--- config.mk ---
export PLATFORM = asap7
export DESIGN_NAME = modexp_share_ctrl
export DESIGN_NICKNAME = d
export VERILOG_FILES = /design/src/rtl/modexp_ctrl_pkg.sv /design/src/rtl/modexp_share_ctrl_rr_pick2.sv /design/src/rtl/modexp_share_ctrl.sv
export SDC_FILE = /design/constraint.sdc
export NUM_CORES = 1
export LEC_CHECK = 0
export BUFFER_PORTS_ARGS = -buffer_cell BUFx2_ASAP7_75t_R
export CORE_MARGIN = 2
export CORE_UTILIZATION = 54
export CORNER = BC
export CTS_CLUSTER_SIZE = 20
export DETAILED_ROUTE_END_ITERATION = 10
export MAX_ROUTING_LAYER = M5
export PLACE_DENSITY = 0.88
export SYNTH_ARGS = -nofsm -noshare
export SYNTH_HDL_FRONTEND = slang
export SYNTH_SLANG_ARGS = --single-unit
--- constraint.sdc ---
# times in ps, capacitances in fF
create_clock -name clk -period 690 [get_ports clk]
set_clock_uncertainty 20 [all_clocks]
set_input_delay 103.5 -clock clk [delete_from_list [all_inputs] [get_ports clk]]
set_output_delay 103.5 -clock clk [all_outputs]
set_load 1 [all_outputs]
--- src/rtl/modexp_ctrl_pkg.sv ---
// Shared types and constants for the modexp engine sharing controller.
package modexp_ctrl_pkg;

    localparam int W_DEFAULT = 64;

    localparam logic REQ_ENC = 1'b0;
    localparam logic REQ_DEC = 1'b1;

    typedef enum logic [1:0] {
        ST_IDLE  = 2'd0,
        ST_ISSUE = 2'd1,
        ST_WAIT  = 2'd2,
        ST_RESP  = 2'd3
    } state_e;

    function automatic logic [1:0] idx_to_onehot(input logic idx);
        idx_to_onehot = (idx == REQ_DEC) ? 2'b10 : 2'b01;
    endfunction

endpackage

--- src/rtl/modexp_share_ctrl_rr_pick2.sv ---
// Combinational two-way round-robin picker; 'last' is the index of the previous owner.
module rr_pick2
    import modexp_ctrl_pkg::*;
(
    input  logic [1:0] req,
    input  logic       last,
    output logic [1:0] pick
);

    // On contention the requester that did not own the last job wins.
    always_comb begin
        pick = 2'b00;
        case (req)
            2'b01:   pick = 2'b01;
            2'b10:   pick = 2'b10;
            2'b11:   pick = (last == REQ_DEC) ? 2'b01 : 2'b10;
            default: pick = 2'b00;
        endcase
    end

endmodule

--- src/rtl/modexp_share_ctrl.sv ---
// Sequencer/arbiter sharing one modexp engine between an encrypt and a decrypt port.
// Optional watchdog abort enabled by defining MODEXP_WDOG_EN.
module modexp_share_ctrl
    import modexp_ctrl_pkg::*;
#(
    parameter int W              = W_DEFAULT,
    parameter int TIMEOUT_CYCLES = 65535
)
(
    input  logic         clk,
    input  logic         rst,
    input  logic [1:0]   req,
    input  logic [W-1:0] base0,
    input  logic [W-1:0] exp0,
    input  logic [W-1:0] mod0,
    input  logic [W-1:0] base1,
    input  logic [W-1:0] exp1,
    input  logic [W-1:0] mod1,
    output logic [1:0]   gnt,
    output logic [1:0]   rsp_valid,
    output logic [W-1:0] rsp_data,
    output logic         rsp_err,
    output logic         busy,
    output logic [W-1:0] eng_base,
    output logic [W-1:0] eng_exponent,
    output logic [W-1:0] eng_modulus,
    output logic         eng_start,
    input  logic [W-1:0] eng_result,
    input  logic         eng_done,
    output logic         eng_clr
);

    localparam logic [1:0] S_IDLE  = ST_IDLE;
    localparam logic [1:0] S_ISSUE = ST_ISSUE;
    localparam logic [1:0] S_WAIT  = ST_WAIT;
    localparam logic [1:0] S_RESP  = ST_RESP;

    logic [1:0]   r_state;
    logic         r_owner;
    logic         r_last;
    logic [1:0]   r_gnt;
    logic [1:0]   r_rsp_valid;
    logic [W-1:0] r_rsp_data;
    logic         r_rsp_err;
    logic         r_busy;
    logic         r_eng_start;
    logic [W-1:0] r_eng_base;
    logic [W-1:0] r_eng_exp;
    logic [W-1:0] r_eng_mod;

    logic [1:0]   w_pick;
    logic         w_win;
    logic [W-1:0] w_sel_base;
    logic [W-1:0] w_sel_exp;
    logic [W-1:0] w_sel_mod;

    rr_pick2 u_pick (
        .req  (req),
        .last (r_last),
        .pick (w_pick)
    );

    assign w_win      = w_pick[1];
    assign w_sel_base = (w_win == REQ_DEC) ? base1 : base0;
    assign w_sel_exp  = (w_win == REQ_DEC) ? exp1  : exp0;
    assign w_sel_mod  = (w_win == REQ_DEC) ? mod1  : mod0;

`ifdef MODEXP_WDOG_EN
    logic [31:0] r_wdog;
    logic        r_eng_clr;
    assign eng_clr = r_eng_clr;
`else
    // The timeout parameter only matters when the watchdog is built.
    logic w_unused_cfg;
    assign w_unused_cfg = ^(32'(TIMEOUT_CYCLES));
    assign eng_clr      = 1'b0;
`endif

    // Job sequencer: arbitration, operand latching, engine handshake and response.
    always_ff @(posedge clk or negedge rst) begin
        if (!rst) begin
            r_state     <= S_IDLE;
            r_owner     <= REQ_ENC;
            r_last      <= REQ_DEC;
            r_gnt       <= 2'b00;
            r_rsp_valid <= 2'b00;
            r_rsp_data  <= {W{1'b0}};
            r_rsp_err   <= 1'b0;
            r_busy      <= 1'b0;
            r_eng_start <= 1'b0;
            r_eng_base  <= {W{1'b0}};
            r_eng_exp   <= {W{1'b0}};
            r_eng_mod   <= {W{1'b0}};
`ifdef MODEXP_WDOG_EN
            r_wdog      <= 32'd0;
            r_eng_clr   <= 1'b0;
`endif
        end else begin
            r_gnt       <= 2'b00;
            r_rsp_valid <= 2'b00;
            r_eng_start <= 1'b0;
`ifdef MODEXP_WDOG_EN
            r_eng_clr   <= 1'b0;
`endif
            case (r_state)
                S_IDLE: begin
                    if (w_pick != 2'b00) begin
                        r_owner    <= w_win;
                        r_eng_base <= w_sel_base;
                        r_eng_exp  <= w_sel_exp;
                        r_eng_mod  <= w_sel_mod;
                        r_gnt      <= w_pick;
                        r_busy     <= 1'b1;
                        // A zero modulus is answered immediately and never reaches the engine.
                        if (w_sel_mod == {W{1'b0}}) begin
                            r_state     <= S_RESP;
                            r_rsp_valid <= w_pick;
                            r_rsp_err   <= 1'b1;
                            r_rsp_data  <= {W{1'b0}};
                        end else begin
                            r_state     <= S_ISSUE;
                            r_eng_start <= 1'b1;
                        end
                    end else begin
                        r_state <= S_IDLE;
                    end
                end
                S_ISSUE: begin
                    r_state <= S_WAIT;
`ifdef MODEXP_WDOG_EN
                    r_wdog  <= 32'd0;
`endif
                end
                S_WAIT: begin
                    if (eng_done) begin
                        r_state     <= S_RESP;
                        r_rsp_valid <= idx_to_onehot(r_owner);
                        r_rsp_data  <= eng_result;
                        r_rsp_err   <= 1'b0;
`ifdef MODEXP_WDOG_EN
                    end else if (r_wdog == 32'(TIMEOUT_CYCLES - 1)) begin
                        r_state     <= S_RESP;
                        r_rsp_valid <= idx_to_onehot(r_owner);
                        r_rsp_data  <= {W{1'b0}};
                        r_rsp_err   <= 1'b1;
                        r_eng_clr   <= 1'b1;
                    end else begin
                        r_wdog      <= r_wdog + 32'd1;
`endif
                    end
                end
                S_RESP: begin
                    r_state <= S_IDLE;
                    r_last  <= r_owner;
                    r_busy  <= 1'b0;
                end
                default: begin
                    r_state <= S_IDLE;
                    r_busy  <= 1'b0;
                end
            endcase
        end
    end

    assign gnt          = r_gnt;
    assign rsp_valid    = r_rsp_valid;
    assign rsp_data     = r_rsp_data;
    assign rsp_err      = r_rsp_err;
    assign busy         = r_busy;
    assign eng_start    = r_eng_start;
    assign eng_base     = r_eng_base;
    assign eng_exponent = r_eng_exp;
    assign eng_modulus  = r_eng_mod;

endmodule

# After elaboration in Yosys (flattened, before gate mapping)
# Index checks and enable logic that the tools add are counted.
[op_classes]
n_eq_ne = 9
muxes = 29
reduce_logical = 8
[ops]
columns = ["cell", "count"]
rows = [
  ["two-way mux 64 bit", 6],
  ["one-hot mux 64 bit (2 select lines)", 1],
  ["zero test 64 bit", 1],
  ["two-way mux 2 bit", 10],
  ["equality test 2 bit, second input constant", 4],
  ["one-hot mux 2 bit (4 select lines)", 1],
  ["two-way mux 1 bit", 7],
  ["inequality test 2 bit, second input constant", 3],
  ["one-hot mux 2 bit (3 select lines)", 1],
  ["nonzero test 2 bit", 3],
  ["equality test 2 x 1 -> 1 bit, second input constant", 2],
  ["one-hot mux 1 bit (2 select lines)", 2],
  ["one-hot mux 2 bit (2 select lines)", 1],
  ["AND reduction 2 bit", 2],
  ["AND reduction 4 bit", 1],
  ["zero test 2 bit", 1],
]
[word_totals]
reg_bits = 267
inputBits = 453
out_inout_bits = 264
elab_cells = 58

# Depth between registers and ports, before layout
# Gate-level depths: netlist (run 1).
[depth]
word_depth = 7
mapped_depth = 10
ltp_nobuf = 6

# Hierarchy
# A second synthesis (run 1) with hierarchy kept.
[hier_totals]
cells_unflattened = 1616
area_unflattened_um2 = 209.631
[modules_own_cells]
columns = ["module", "n_inst", "cells_each", "area_each_um2", "seq_area_each_um2"]
rows = [
  ["modexp_share_ctrl", 1, 1613, 209.354, 101.214],
  ["rr_pick2", 1, 3, 0.277, 0.000],
]

# Worst setup path after synthesis (run 1)
# No wires, ideal clock.
[synth_timing]
path_kind = "input -> register"
start = "in req[1]"
end = "reg r_eng_base[54] (netlist: eng_base[54])"
setup_ps = 15.2
arrival_time_ps = 273.2
required_time_ps = 654.8
path_slack_ps = 381.6
cell_stages = 10
n_path_buf = 5
path_cell_list = "INVx4 -> AO21x1 -> BUFx6f -> BUFx12f -> BUFx3 -> BUFx2 -> BUFx2 -> NAND2x1 -> OA211x2 -> AOI21x1"
[synth_between]
elab_chain_cells = 4
elab_cells_between_ends = 7
classes_between = "3 x eq/ne; 2 x mux; 2 x reduce/logical"
[synth_rtl]
columns = ["element", "line", "source"]
rows = [
  ["from (decl)", "modexp_share_ctrl.sv:12", "input logic [1:0] req,"],
  ["equality test 2 bit / equality test 2 x 1 -> 1 bit (equally long branches)", "modexp_share_ctrl_rr_pick2.sv:13", "case (req)"],
  ["one-hot mux 2 bit (3 select lines) (*)", "modexp_share_ctrl_rr_pick2.sv:13", ""],
  ["nonzero test 2 bit", "modexp_share_ctrl.sv:107", "if (w_pick != 2'b00) begin"],
  ["AND reduction 2 bit (no line)", "--", ""],
  ["to (signal assigned)", "modexp_share_ctrl.sv:91", "r_eng_base <= {W{1'b0}};"],
  ["to (signal assigned)", "modexp_share_ctrl.sv:109", "r_eng_base <= w_sel_base;"],
  ["to (decl)", "modexp_share_ctrl.sv:47", "logic [W-1:0] r_eng_base;"],
]
# Every way passes the cells marked *; elsewhere a longest branch is shown, timed or not.
# A chain may end at the register's enable or synchronous reset.

# Worst setup path after layout (run 1)
[layout_timing]
start = "reg r_last"
end = "reg r_eng_base[40] (netlist: eng_base[40])"
[layout_between]
elab_chain_cells = 4
elab_cells_between_ends = 5
classes_between = "3 x mux; 2 x reduce/logical"
[layout_rtl]
columns = ["element", "line", "source"]
rows = [
  ["from (decl)", "modexp_share_ctrl.sv:40", "logic r_last;"],
  ["from (signal assigned)", "modexp_share_ctrl.sv:154", "r_last <= r_owner;"],
  ["two-way mux 2 bit (*)", "modexp_share_ctrl_rr_pick2.sv:16", "2'b11: pick = (last == REQ_DEC) ? 2'b01 : 2'b10;"],
  ["one-hot mux 2 bit (3 select lines) (*)", "modexp_share_ctrl_rr_pick2.sv:13", ""],
  ["nonzero test 2 bit", "modexp_share_ctrl.sv:107", ""],
  ["AND reduction 2 bit (no line)", "--", ""],
]
# Marked as above.

==> metrics.md, run 1 <==
| Metric | Value |
|---|---|
| Tot Pwr | 3.311 mW |
| WP buf/inv | 2 |
| Slowest stage delay, CP | between 80 and 90 ps |
| Lkg Pwr | ~140 nW |
| Crit end category | register |
| Average wire per standard cell | between 2 and 3 um |
| Share of cells above drive strength 1 | between 40 and 50% |
| Internal | about 2.1 mW |
| Final-report hold violation count | 0 |
| Synth Flop Type | DFFASRHQNx1 |
| Yosys cell types | 30 |
| # port buffers | approximately 720 |
| Net Sw Frac | around a third |
| Area contributors post-synth | DFFASRHQNx1 46%, INVx1 7.9%, AOI21x1 7.3% |
| Psw | ~1.2 mW |
| RSZ-0062 raised after global routing | false |
| Clk pwr share | ~16% |
| Startpoint Class | register |
| Cell count after synthesis | about 1,600 |
| H-tree Lvls | 1 |
| Initial core utilization | 55.34% |
| Max FO, Critical Path | 116 |
| GRT Util Overall | a little under a fifth |
| DRT antenna net count | 0 |
| Max Clock Freq | 2.331 GHz |
| Final Instance Area | 287.5 sq um |
| Synth warn | 1 |
| Top cell type's share of synthesized area | between 40% and 50% |
| Die X-Extent | 24.12 um |
| Worst path required time | approximately 730 ps |
| CTS resizes | 0 |
| Largest net degree at the start of global routing | approximately 130 |
| Status | completed |
| Final wirelength | 7457 um |
| Post-Layout Cell Count | approximately 2,700 |
| CP top delay family | compound AO/OA/AOI/OAI gates |
| Via density | 6.967 |
| GR Overflow Total | 0 |
| Mapped Area | about 220 sq um |
| Pins over their slew limit | 0 |
| HP Class | in -> async |
| Power per Cell Area | ~12,000 mW/mm^2 |
| Kind of critical path | reg -> reg |
| Clk root buf | BUFx4 |
| FFs w/ async S/R, synth | 100.0% |
| CTS Buffer Depth | 3 |
| Crit share post-route | 62.16% |
| 1st-iter DRT viols | ~630 |
| Crit path DAT | about 470 ps |
| # clock sinks | roughly 270 |
| Cell Chain, Critical Path | INVx1, AO21x2, BUFx6f, OA211x2, AOI21x1 |
| Seq/Total Area, Yosys | 46.32% |
| Placed cell area | 278.8 sq um |
| Cts bufs inserted | 30 |
| DP Cell Count | ~2,700 |
| DR DRC count | 0 |
| Synth Area per Inst | around 0.13 sq um |
| I/O pins | 717 |
| CTS tree | done |
| Setup TNS | 0 ps |
| RePlAce Congestion | ~0.7 |
| Die area | 581.6 sq um |
| Core area | approximately 390 sq um |
| Hpwl dp | around 6100 um |
| Vias in the first global route | ~18,000 |
| Maximum VDD drop | between 3000 and 4000 uV |
| Worst slew pin tran | approximately 320 ps |
| Vias after detailed routing | 19,010 |
| Yosys reg bits | 267 |
| Clock latency on the worst-skew pair | 76 ps |
| Post-synth top area cell | DFFASRHQNx1 |
| Slowest-stage cell, CP | AO21x2 |
| Combinational Power Share | between 40% and 50% |
| Post-CTS setup buffer count | 0 |
| ANT cells | 0 |
| Nets@finish | 3,015 |
| Reg clk slew, reported paths | around 14 ps |
| Area Growth Syn to Fin | 31.55% |
| DRT Pass-1 Iters | 4 |
| Row count | 73 |
| Die height | roughly 24 um |
| Hold_buf cts | 0 |
| Max-cap violations | 0 |
| Final Setup Violations | 0 |
| Worst slew margin relative to its limit | less than 1% |
| Min Clock Period, post-route | roughly 430 ps |
| Flop pwr share | between 30% and 40% |
| First-pass GRT wire length | approximately 11,000 um |
[final cells by class]
class                   instances  area (sq um)
clock buffers                  52         8.296
inverters                     396         17.36
flip-flops and latches        267         101.2
well taps                     146         4.257
fillers                      1874         107.4
repair buffers                727         53.80
multi-input cells             872         90.72
tie cells                     268         11.72
clock inverters                 1       0.08748
[per-layer routing]
layer / wire (um) / global-route usage [%]
M7: 0 / -
M6: 0 / -
M5: 694 / 7.599
M4: 1402 / 9.734
M3: 3245 / 27.48
M2: 2115 / 28.33
[path summary, 6_finish.rpt]
path | cells past startpoint | start | slack, ps | end
min in group clk | 1 | rsp_err | 19 | rsp_err
min | 1 | rst | 7 | eng_exponent[18]
max in group asynchronous | 2 | rst | 480 | rsp_data[22]
max | 5 | r_last | 261 | eng_base[40]
min reg2reg | 1 | rsp_err | 19 | rsp_err
max reg2reg | 5 | r_last | 261 | eng_base[40]
[synth_stat cells, types with 9 or more instances]
cell,count
AO22x2,40
OR4x1,25
AO21x1,11
AND2x2,130
OR3x1,70
OR2x2,9
AO22x1,27
OA21x2,67
OA211x2,130
NOR2x1,68
BUFx2,104
AOI21x1,137
INVx1,395
NAND2x1,129
DFFASRHQNx1,267
[kinds of logic after synthesis]
kind of cell,after synthesis,synth area share (%)
other cells,2,0.04003
buf+inv,508,12.19
simple gates,445,18.30
compound gates,427,23.15
flops,267,46.32
[registers in the layout (all words and copies together), names as in the netlist, 2 cells and up]
register,count
eng_exponent,64
eng_base,64
gnt,2
eng_modulus,64
rsp_data,64
r_state,2
rsp_valid,2
[stage by stage]
step / hold slack [ps] / util (%) / setup slack (ps)
2_1_floorplan: 17.08 / - / 381.6
3_3_place_gp: 18.32 / 70.59 / 255.2
3_5_place_dp: 18.48 / 70.59 / 252.3
4_1_cts: 14.08 / 72.72 / 302.0
5_1_grt: 9.684 / 72.80 / 270.5
6_report: 6.993 / 72.80 / 261.1
[power by group through the flow]
| stage | Combinational (mW) | Clock (mW) | Sequential [mW] |
|---|---|---|---|
| after floorplan | 1.01 | 0 | 1.22 |
| after global placement | 1.52 | 0 | 1.24 |
| after detailed placement | 1.54 | 0 | 1.24 |
| after CTS | 1.54 | 0.516 | 1.23 |
| after global routing | 1.63 | 0.536 | 1.25 |
| final | 1.56 | 0.516 | 1.23 |
[cell usage in the layout, fill, tap and decap left out]
cell / count
TIELOx1: 1
AND4x1: 2
OAI21x1: 4
BUFx4: 3
AND2x2: 130
OR5x1: 2
OR2x2: 9
OA21x2: 67
DFFASRHQNx1: 267
AO32x1: 1
NOR2x1: 68
NOR3x1: 8
BUFx8: 37
AOI211x1: 8
BUFx6f: 6
AOI21x1: 137
BUFx12: 4
NAND2x1: 129
BUFx16f: 1
OR3x1: 70
AO21x2: 1
AO22x2: 40
TIEHIx1: 267
AOI22x1: 2
AND5x1: 1
BUFx5: 1
INVx1: 395
AO21x1: 10
AO22x1: 27
OR4x1: 25
AND3x4: 1
INVx4: 2
BUFx2: 722
OA211x2: 130
BUFx3: 5
(Power assumes the default switching activity.)
==> inputs of run 2 (changes only) <==
--- a/config.mk
+++ b/config.mk
@@ -7,12 +7,12 @@
 export LEC_CHECK = 0
 export BUFFER_PORTS_ARGS = -buffer_cell BUFx2_ASAP7_75t_R
 export CORE_MARGIN = 2
-export CORE_UTILIZATION = 54
+export CORE_UTILIZATION = 50
 export CORNER = BC
 export CTS_CLUSTER_SIZE = 20
 export DETAILED_ROUTE_END_ITERATION = 10
 export MAX_ROUTING_LAYER = M5
-export PLACE_DENSITY = 0.88
+export PLACE_DENSITY = 0.82
 export SYNTH_ARGS = -nofsm -noshare
 export SYNTH_HDL_FRONTEND = slang
 export SYNTH_SLANG_ARGS = --single-unit
==> constraint.sdc (replaced) <==
# times in ps, capacitances in fF
create_clock -name clk -period 410 [get_ports clk]
set_clock_uncertainty 20 [all_clocks]
set_input_delay 61.5 -clock clk [delete_from_list [all_inputs] [get_ports clk]]
set_output_delay 61.5 -clock clk [all_outputs]
set_load 1 [all_outputs]
==> metrics.md, run 2 (synthesis results as in run 1) <==
| Metric | Value |
|---|---|
| Status | completed |
| Commonest non-fill, non-tap cell in the layout | BUFx2 |
| Crit path DAT | approximately 420 ps |
| WP buf/inv | 4 |
| Hpwl dp | 6129 um |
| Commonest cells after routing, fill and taps aside | 1,224 x BUFx2, 395 x INVx1, 267 x DFFASRHQNx1, 267 x TIEHIx1, 137 x AOI21x1 |
| Die area | slightly above 600 sq um |
| Slowest stage delay, CP | approximately 53 ps |
| Die height | approximately 25 um |
| # clock sinks | ~270 |
| Initial core utilization | between 50 and 60% |
| Worst path required time | ~460 ps |
| DRT antenna net count | 0 |
| Startpoint Class | register |
| Crit share post-route | between 80% and 90% |
| Final wirelength | 9221 um |
| Kind of critical path | reg -> reg |
| Core area | approximately 430 sq um |
| Max Clock Freq | 2.719 GHz |
| HP Class | in -> reg |
| ANT cells | 0 |
| H-tree Lvls | 1 |
| Top Layer Used | M5 |
| Clock latency on the worst-skew pair | about 80 ps |
| CTS tree | done |
| Sequential cell area | between 100 and 150 sq um |
| # port buffers | just over 700 |
| Area Growth Syn to Fin | 49.31% |
| Crit end category | register |
| Routed M2 length | 2270 um |
| Place WS | roughly 65 ps |
| Slowest-stage cell, CP | AO21x2 |
| Die X-Extent | around 25 um |
| Area of the multi-input gates | 90.72 sq um |
| CTS Buffer Depth | 3 |
| Cell Chain, Critical Path | INVx1, AO21x2, BUFx3, AOI21x1, OR5x1, OR4x1, BUFx6f, AO22x2, BUFx2 |
| DRT Pass-1 Iters | 5 |
| Row count | 76 |
| Power per Cell Area | approximately 19,000 mW/mm^2 |
| Worst setup margin | between 40 and 50 ps |
| GRT Util Overall | 21.41% |
| Lkg Pwr | between 150 and 200 nW |
| Pins over their slew limit | 0 |
| 1st-iter DRT viols | 706 |
| Nets@finish | approximately 3,500 |
| M4 WL | 1782 um |
| First-pass GRT wire length | 12,700 um |
| Worst slew margin relative to its limit | roughly 6.1% |
| CP top delay family | buffers and inverters |
| Final Setup Violations | 0 |
| Clk root buf | BUFx4 |
| Worst slew pin tran | approximately 300 ps |
| Reg clk slew, reported paths | 15 ps |
| Cts bufs inserted | 31 |
| RSZ-0062 raised after global routing | false |
| I/O pins | between 700 and 800 |
| Vias in the first global route | approximately 21,000 |
| Vias after detailed routing | roughly 23,000 |
| Setup TNS | 0 ps |
| M3 WL post-DR | between 4000 and 5000 um |
| Average wire per standard cell | 2.834 um |
| DR DRC count | 0 |
| CTS resizes | 0 |
| # fillers | 1,568 |
| Max FO, Critical Path | 44 |
| RePlAce Congestion | slightly below 0.7 |
| Final-report hold violation count | 0 |
| Max-cap violations | 0 |
| Largest net degree at the start of global routing | 95 |
| Via density | around 7.0 |
| Min Clock Period, post-route | ~370 ps |
| Maximum VDD drop | about 8600 uV |
| Share of cells above drive strength 1 | between 50% and 60% |
| GR Overflow Total | 0 |
run 2: cell types whose count changed in the layout (fill, tap and decap cells not counted):
| cell | before | now |
|---|---|---|
| BUFx3 | 5 | 14 |
| BUFx12 | 4 | 9 |
| INVx4 | 2 | 1 |
| BUFx6f | 6 | 12 |
| BUFx16f | 1 | 0 |
| BUFx8 | 37 | 34 |
| BUFx2 | 722 | 1224 |
| INVx3 | 0 | 2 |
run 2: path summary, 6_finish.rpt:
| path | startpoint | end | slack (ps) | cells after the start |
|---|---|---|---|---|
| hold / removal | base0[24] | eng_base[24] | 3 | 5 |
| hold reg to reg | busy | busy | 19 | 1 |
| setup / recovery | r_last | rsp_data[63] | 42 | 9 |
| setup reg to reg | r_last | rsp_data[63] | 42 | 9 |
| max in group asynchronous | rst | eng_exponent[42] | 265 | 5 |
| min in group asynchronous | rst | r_last | 14 | 5 |
run 2: timing repair:
| action | CTS | global route |
|---|---|---|
| hold buffers | 466 | 36 |
| endpoints found under the hold margin | 251 | 36 |
| setup buffers | 0 | 0 |
run 2: final cells by class:
cell class              instances  area share (%)
flip-flops and latches        267           31.02
inverters                     396           5.322
multi-input cells             872           27.80
clock inverters                 2         0.04469
repair buffers               1243           28.12
well taps                     152           1.358
tie cells                     268           3.593
clock buffers                  54           2.739
run 2: power breakdown:
part	internal [mW]	switching (mW)	total (mW)
Clock	0.566	0.382	0.948
Sequential	1.74	0.358	2.10
Combinational	1.56	1.45	3.01
Total	3.86	2.19	6.06
run 2: per-layer routing:
layer,vias up,track usage (%)
M1,7828,-
M3,2738,33.38
M5,0,7.649
M2,11660,29.28
M4,595,10.75
M6,0,-
M7,-,-
run 2: stage by stage:
stage	cell area [sq um]	util (%)	power (mW)	cells	hold slack [ps]
after floorplan	230.2	-	3.744	1915	15.71
after global placement	280.6	65.60	4.626	2696	18.45
after detailed placement	280.6	65.60	4.665	2696	18.73
after CTS	323.6	75.67	5.897	3218	0.07044
after global routing	326.3	76.28	6.202	3254	0.1391
final	326.3	76.28	6.058	3254	2.535
run 2: worst register-to-register path, delay by kind of cell, from the launching register on:
family                 cells  stage delay (ps)
flip-flops                 1               46
AND/OR/NAND/NOR            2               68
AO/OA/AOI/OAI              3              112
buffers and inverters      4              116
==> inputs of run 3 (changes only) <==
--- a/config.mk
+++ b/config.mk
@@ -6,6 +6,7 @@
 export NUM_CORES = 1
 export LEC_CHECK = 0
 export BUFFER_PORTS_ARGS = -buffer_cell BUFx2_ASAP7_75t_R
+export CORE_ASPECT_RATIO = 1.25
 export CORE_MARGIN = 2
 export CORE_UTILIZATION = 50
 export CORNER = BC
==> constraint.sdc (replaced) <==
# times in ps, capacitances in fF
create_clock -name clk -period 410 [get_ports clk]
set_clock_uncertainty 20 [all_clocks]
set_input_delay 20.5 -clock clk [delete_from_list [all_inputs] [get_ports clk]]
set_output_delay 20.5 -clock clk [all_outputs]
set_load 1 [all_outputs]
==> metrics.md, run 3 (synthesis results as in run 1) <==
| Metric | Value |
|---|---|
| Clk root buf | BUFx8 |
| Psw | 2.588 mW |
| 1st-iter DRT viols | between 1,000 and 1,500 |
| Placed cell area | 280.5 sq um |
| Setup TNS | 0 ps |
| Reg-to-reg endpoint | rsp_data[18] |
| Initial core utilization | 51.11% |
| Share of cells above drive strength 1 | 62.18% |
| Status | finished, violations left |
| Reg clk slew, reported paths | 21 ps |
| Largest net degree at the start of global routing | about 130 |
| Lkg Pwr | between 200 and 250 nW |
| Clk pwr share | about a tenth |
| Startpoint Class | register |
| Final wirelength | 12,340 um |
| GRT Util Overall | ~22% |
| Hold Startpoint | base0[42] |
| Failing checks | hold timing |
| Max-cap violations | 0 |
| DRT antenna net count | 0 |
| Vias after detailed routing | around 29,000 |
| Die height | 27.37 um |
| RePlAce Congestion | 0.6962 |
| Internal | 4.185 mW |
| Vias in the first global route | 21,170 |
| Die area | ~620 sq um |
| CP startpoint | r_last |
| Commonest cells after routing, fill and taps aside | 1,920 x BUFx2, 395 x INVx1, 267 x DFFASRHQNx1, 267 x TIEHIx1, 137 x AOI21x1 |
| I/O pins | around 720 |
| Crit share post-route | a little over nine tenths |
| Post-CTS setup buffer count | 0 |
| CTS resizes | 0 |
| # clock sinks | between 200 and 300 |
| GR Overflow Total | 0 |
| Min Clock Period, post-route | 401.0 ps |
| Worst path required time | roughly 450 ps |
| Clock latency on the worst-skew pair | between 60 and 70 ps |
| Sequential cell area | just over 100 sq um |
| Worst slew pin tran | roughly 310 ps |
| H-tree Lvls | 1 |
| Crit path DAT | around 440 ps |
| Worst slew margin relative to its limit | around 4.2% |
| Final Instance Area | about 370 sq um |
| Combinational Power Share | 57.6% |
| Via density | 7.330 |
| Top Layer Used | M5 |
| CTS tree | done |
| M4 WL | ~2600 um |
| Flop pwr share | a little under a third |
| DR DRC count | 0 |
| Area Growth Syn to Fin | 71.04% |
| Area of the multi-input gates | 90.72 sq um |
| Final Setup Violations | 0 |
| M3 WL post-DR | 5750 um |
| Routed M2 length | around 2800 um |
| Pins over their slew limit | 0 |
| Nets@finish | 4,218 |
| Row count | between 80 and 90 |
| # fillers | about 1,100 |
| Max Clock Freq | between 2 and 2.5 GHz |
| Crit end category | register |
| R2R depth | 9 |
| Cts bufs inserted | 17 |
| RSZ-0062 raised after global routing | false |
| HP Class | in -> reg |
| # port buffers | 715 |
| Setup crit end | rsp_data[18] |
| Max FO, Critical Path | 66 |
| Kind of critical path | reg -> reg |
| ANT cells | 0 |
| R2R Path Start | r_last |
| Final hold slack | -14.77 ps |
| Hpwl dp | 6112 um |
| Reg2reg setup slack | approximately 9 ps |
| Die X-Extent | around 23 um |
| Final-report hold violation count | roughly 150 |
| Hold_buf cts | between 500 and 600 |
| Commonest non-fill, non-tap cell in the layout | BUFx2 |
| Average wire per standard cell | roughly 3.1 um |
| First-pass GRT wire length | between 10,000 and 15,000 um |
| Power per Cell Area | between 15,000 and 20,000 mW/mm^2 |
| DRT Pass-1 Iters | 6 |
| CTS Buffer Depth | 3 |
| Maximum VDD drop | between 5000 and 6000 uV |
| Net Sw Frac | between 30% and 40% |
| Core area | around 430 sq um |
-- run 3: changes by cell type in the layout (fill, tap and decap cells not counted), sizes merged --
cell / change
BUF: +664
INV: -2
CKINVDC: +1
-- run 3: how the worst min path moves through the flow --
stage / to / slack (ps) / depth (start not counted)
after floorplan: r_last / -25 / 0
after global placement: eng_base[21] / 10 / 1
after detailed placement: eng_base[21] / 13 / 1
after CTS: eng_exponent[48] / -39 / 4
after global routing: rsp_data[4] / -17 / 5
final: eng_base[42] / -15 / 6
-- run 3: layer usage --
layer  track usage, %  vias to the layer above
M1                  -                     9177
M2              30.65                    14160
M3              34.21                     4547
M4              10.72                      963
M5              7.819                        0
M6                  -                        0
M7                  -                        -
-- run 3: power by group through the flow --
stage               clock network, mW  registers (mW)  logic (mW)
floorplan                           0            2.05        1.69
global placement                    0            2.09        2.55
detailed placement                  0            2.09        2.58
CTS                             0.695            2.08        3.05
global route                    0.729            2.16        3.96
finish                          0.719            2.15        3.90
-- run 3: layout make-up --
class	instances	area share, %
flip-flops and latches	267	27.08
repair buffers	1943	38.09
multi-input cells	872	24.27
tie cells	268	3.136
clock buffers	18	1.361
well taps	170	1.326
inverters	396	4.646
clock inverters	1	0.08582
-- run 3: critical path, cell delays in order, from the launching register on --
cell,delay (ps)
DFFASRHQNx1,46
INVx1,14
AO21x2,58
BUFx3,41
AOI21x1,12
OR5x1,30
OR4x1,29
BUFx3,35
AO22x1,45
BUFx2,16
-- run 3: stage by stage --
step	total power, mW	hold WS, ps	setup slack, ps	cells	util (%)
2_1_floorplan	3.744	-25.29	160.7	1915	-
3_3_place_gp	4.631	10.28	65.91	2711	65.61
3_5_place_dp	4.671	13.01	63.82	2711	65.61
4_1_cts	5.817	-39.16	47.11	3278	76.21
5_1_grt	6.851	-17.37	12.92	3935	87.42
6_report	6.773	-14.77	8.978	3935	87.42
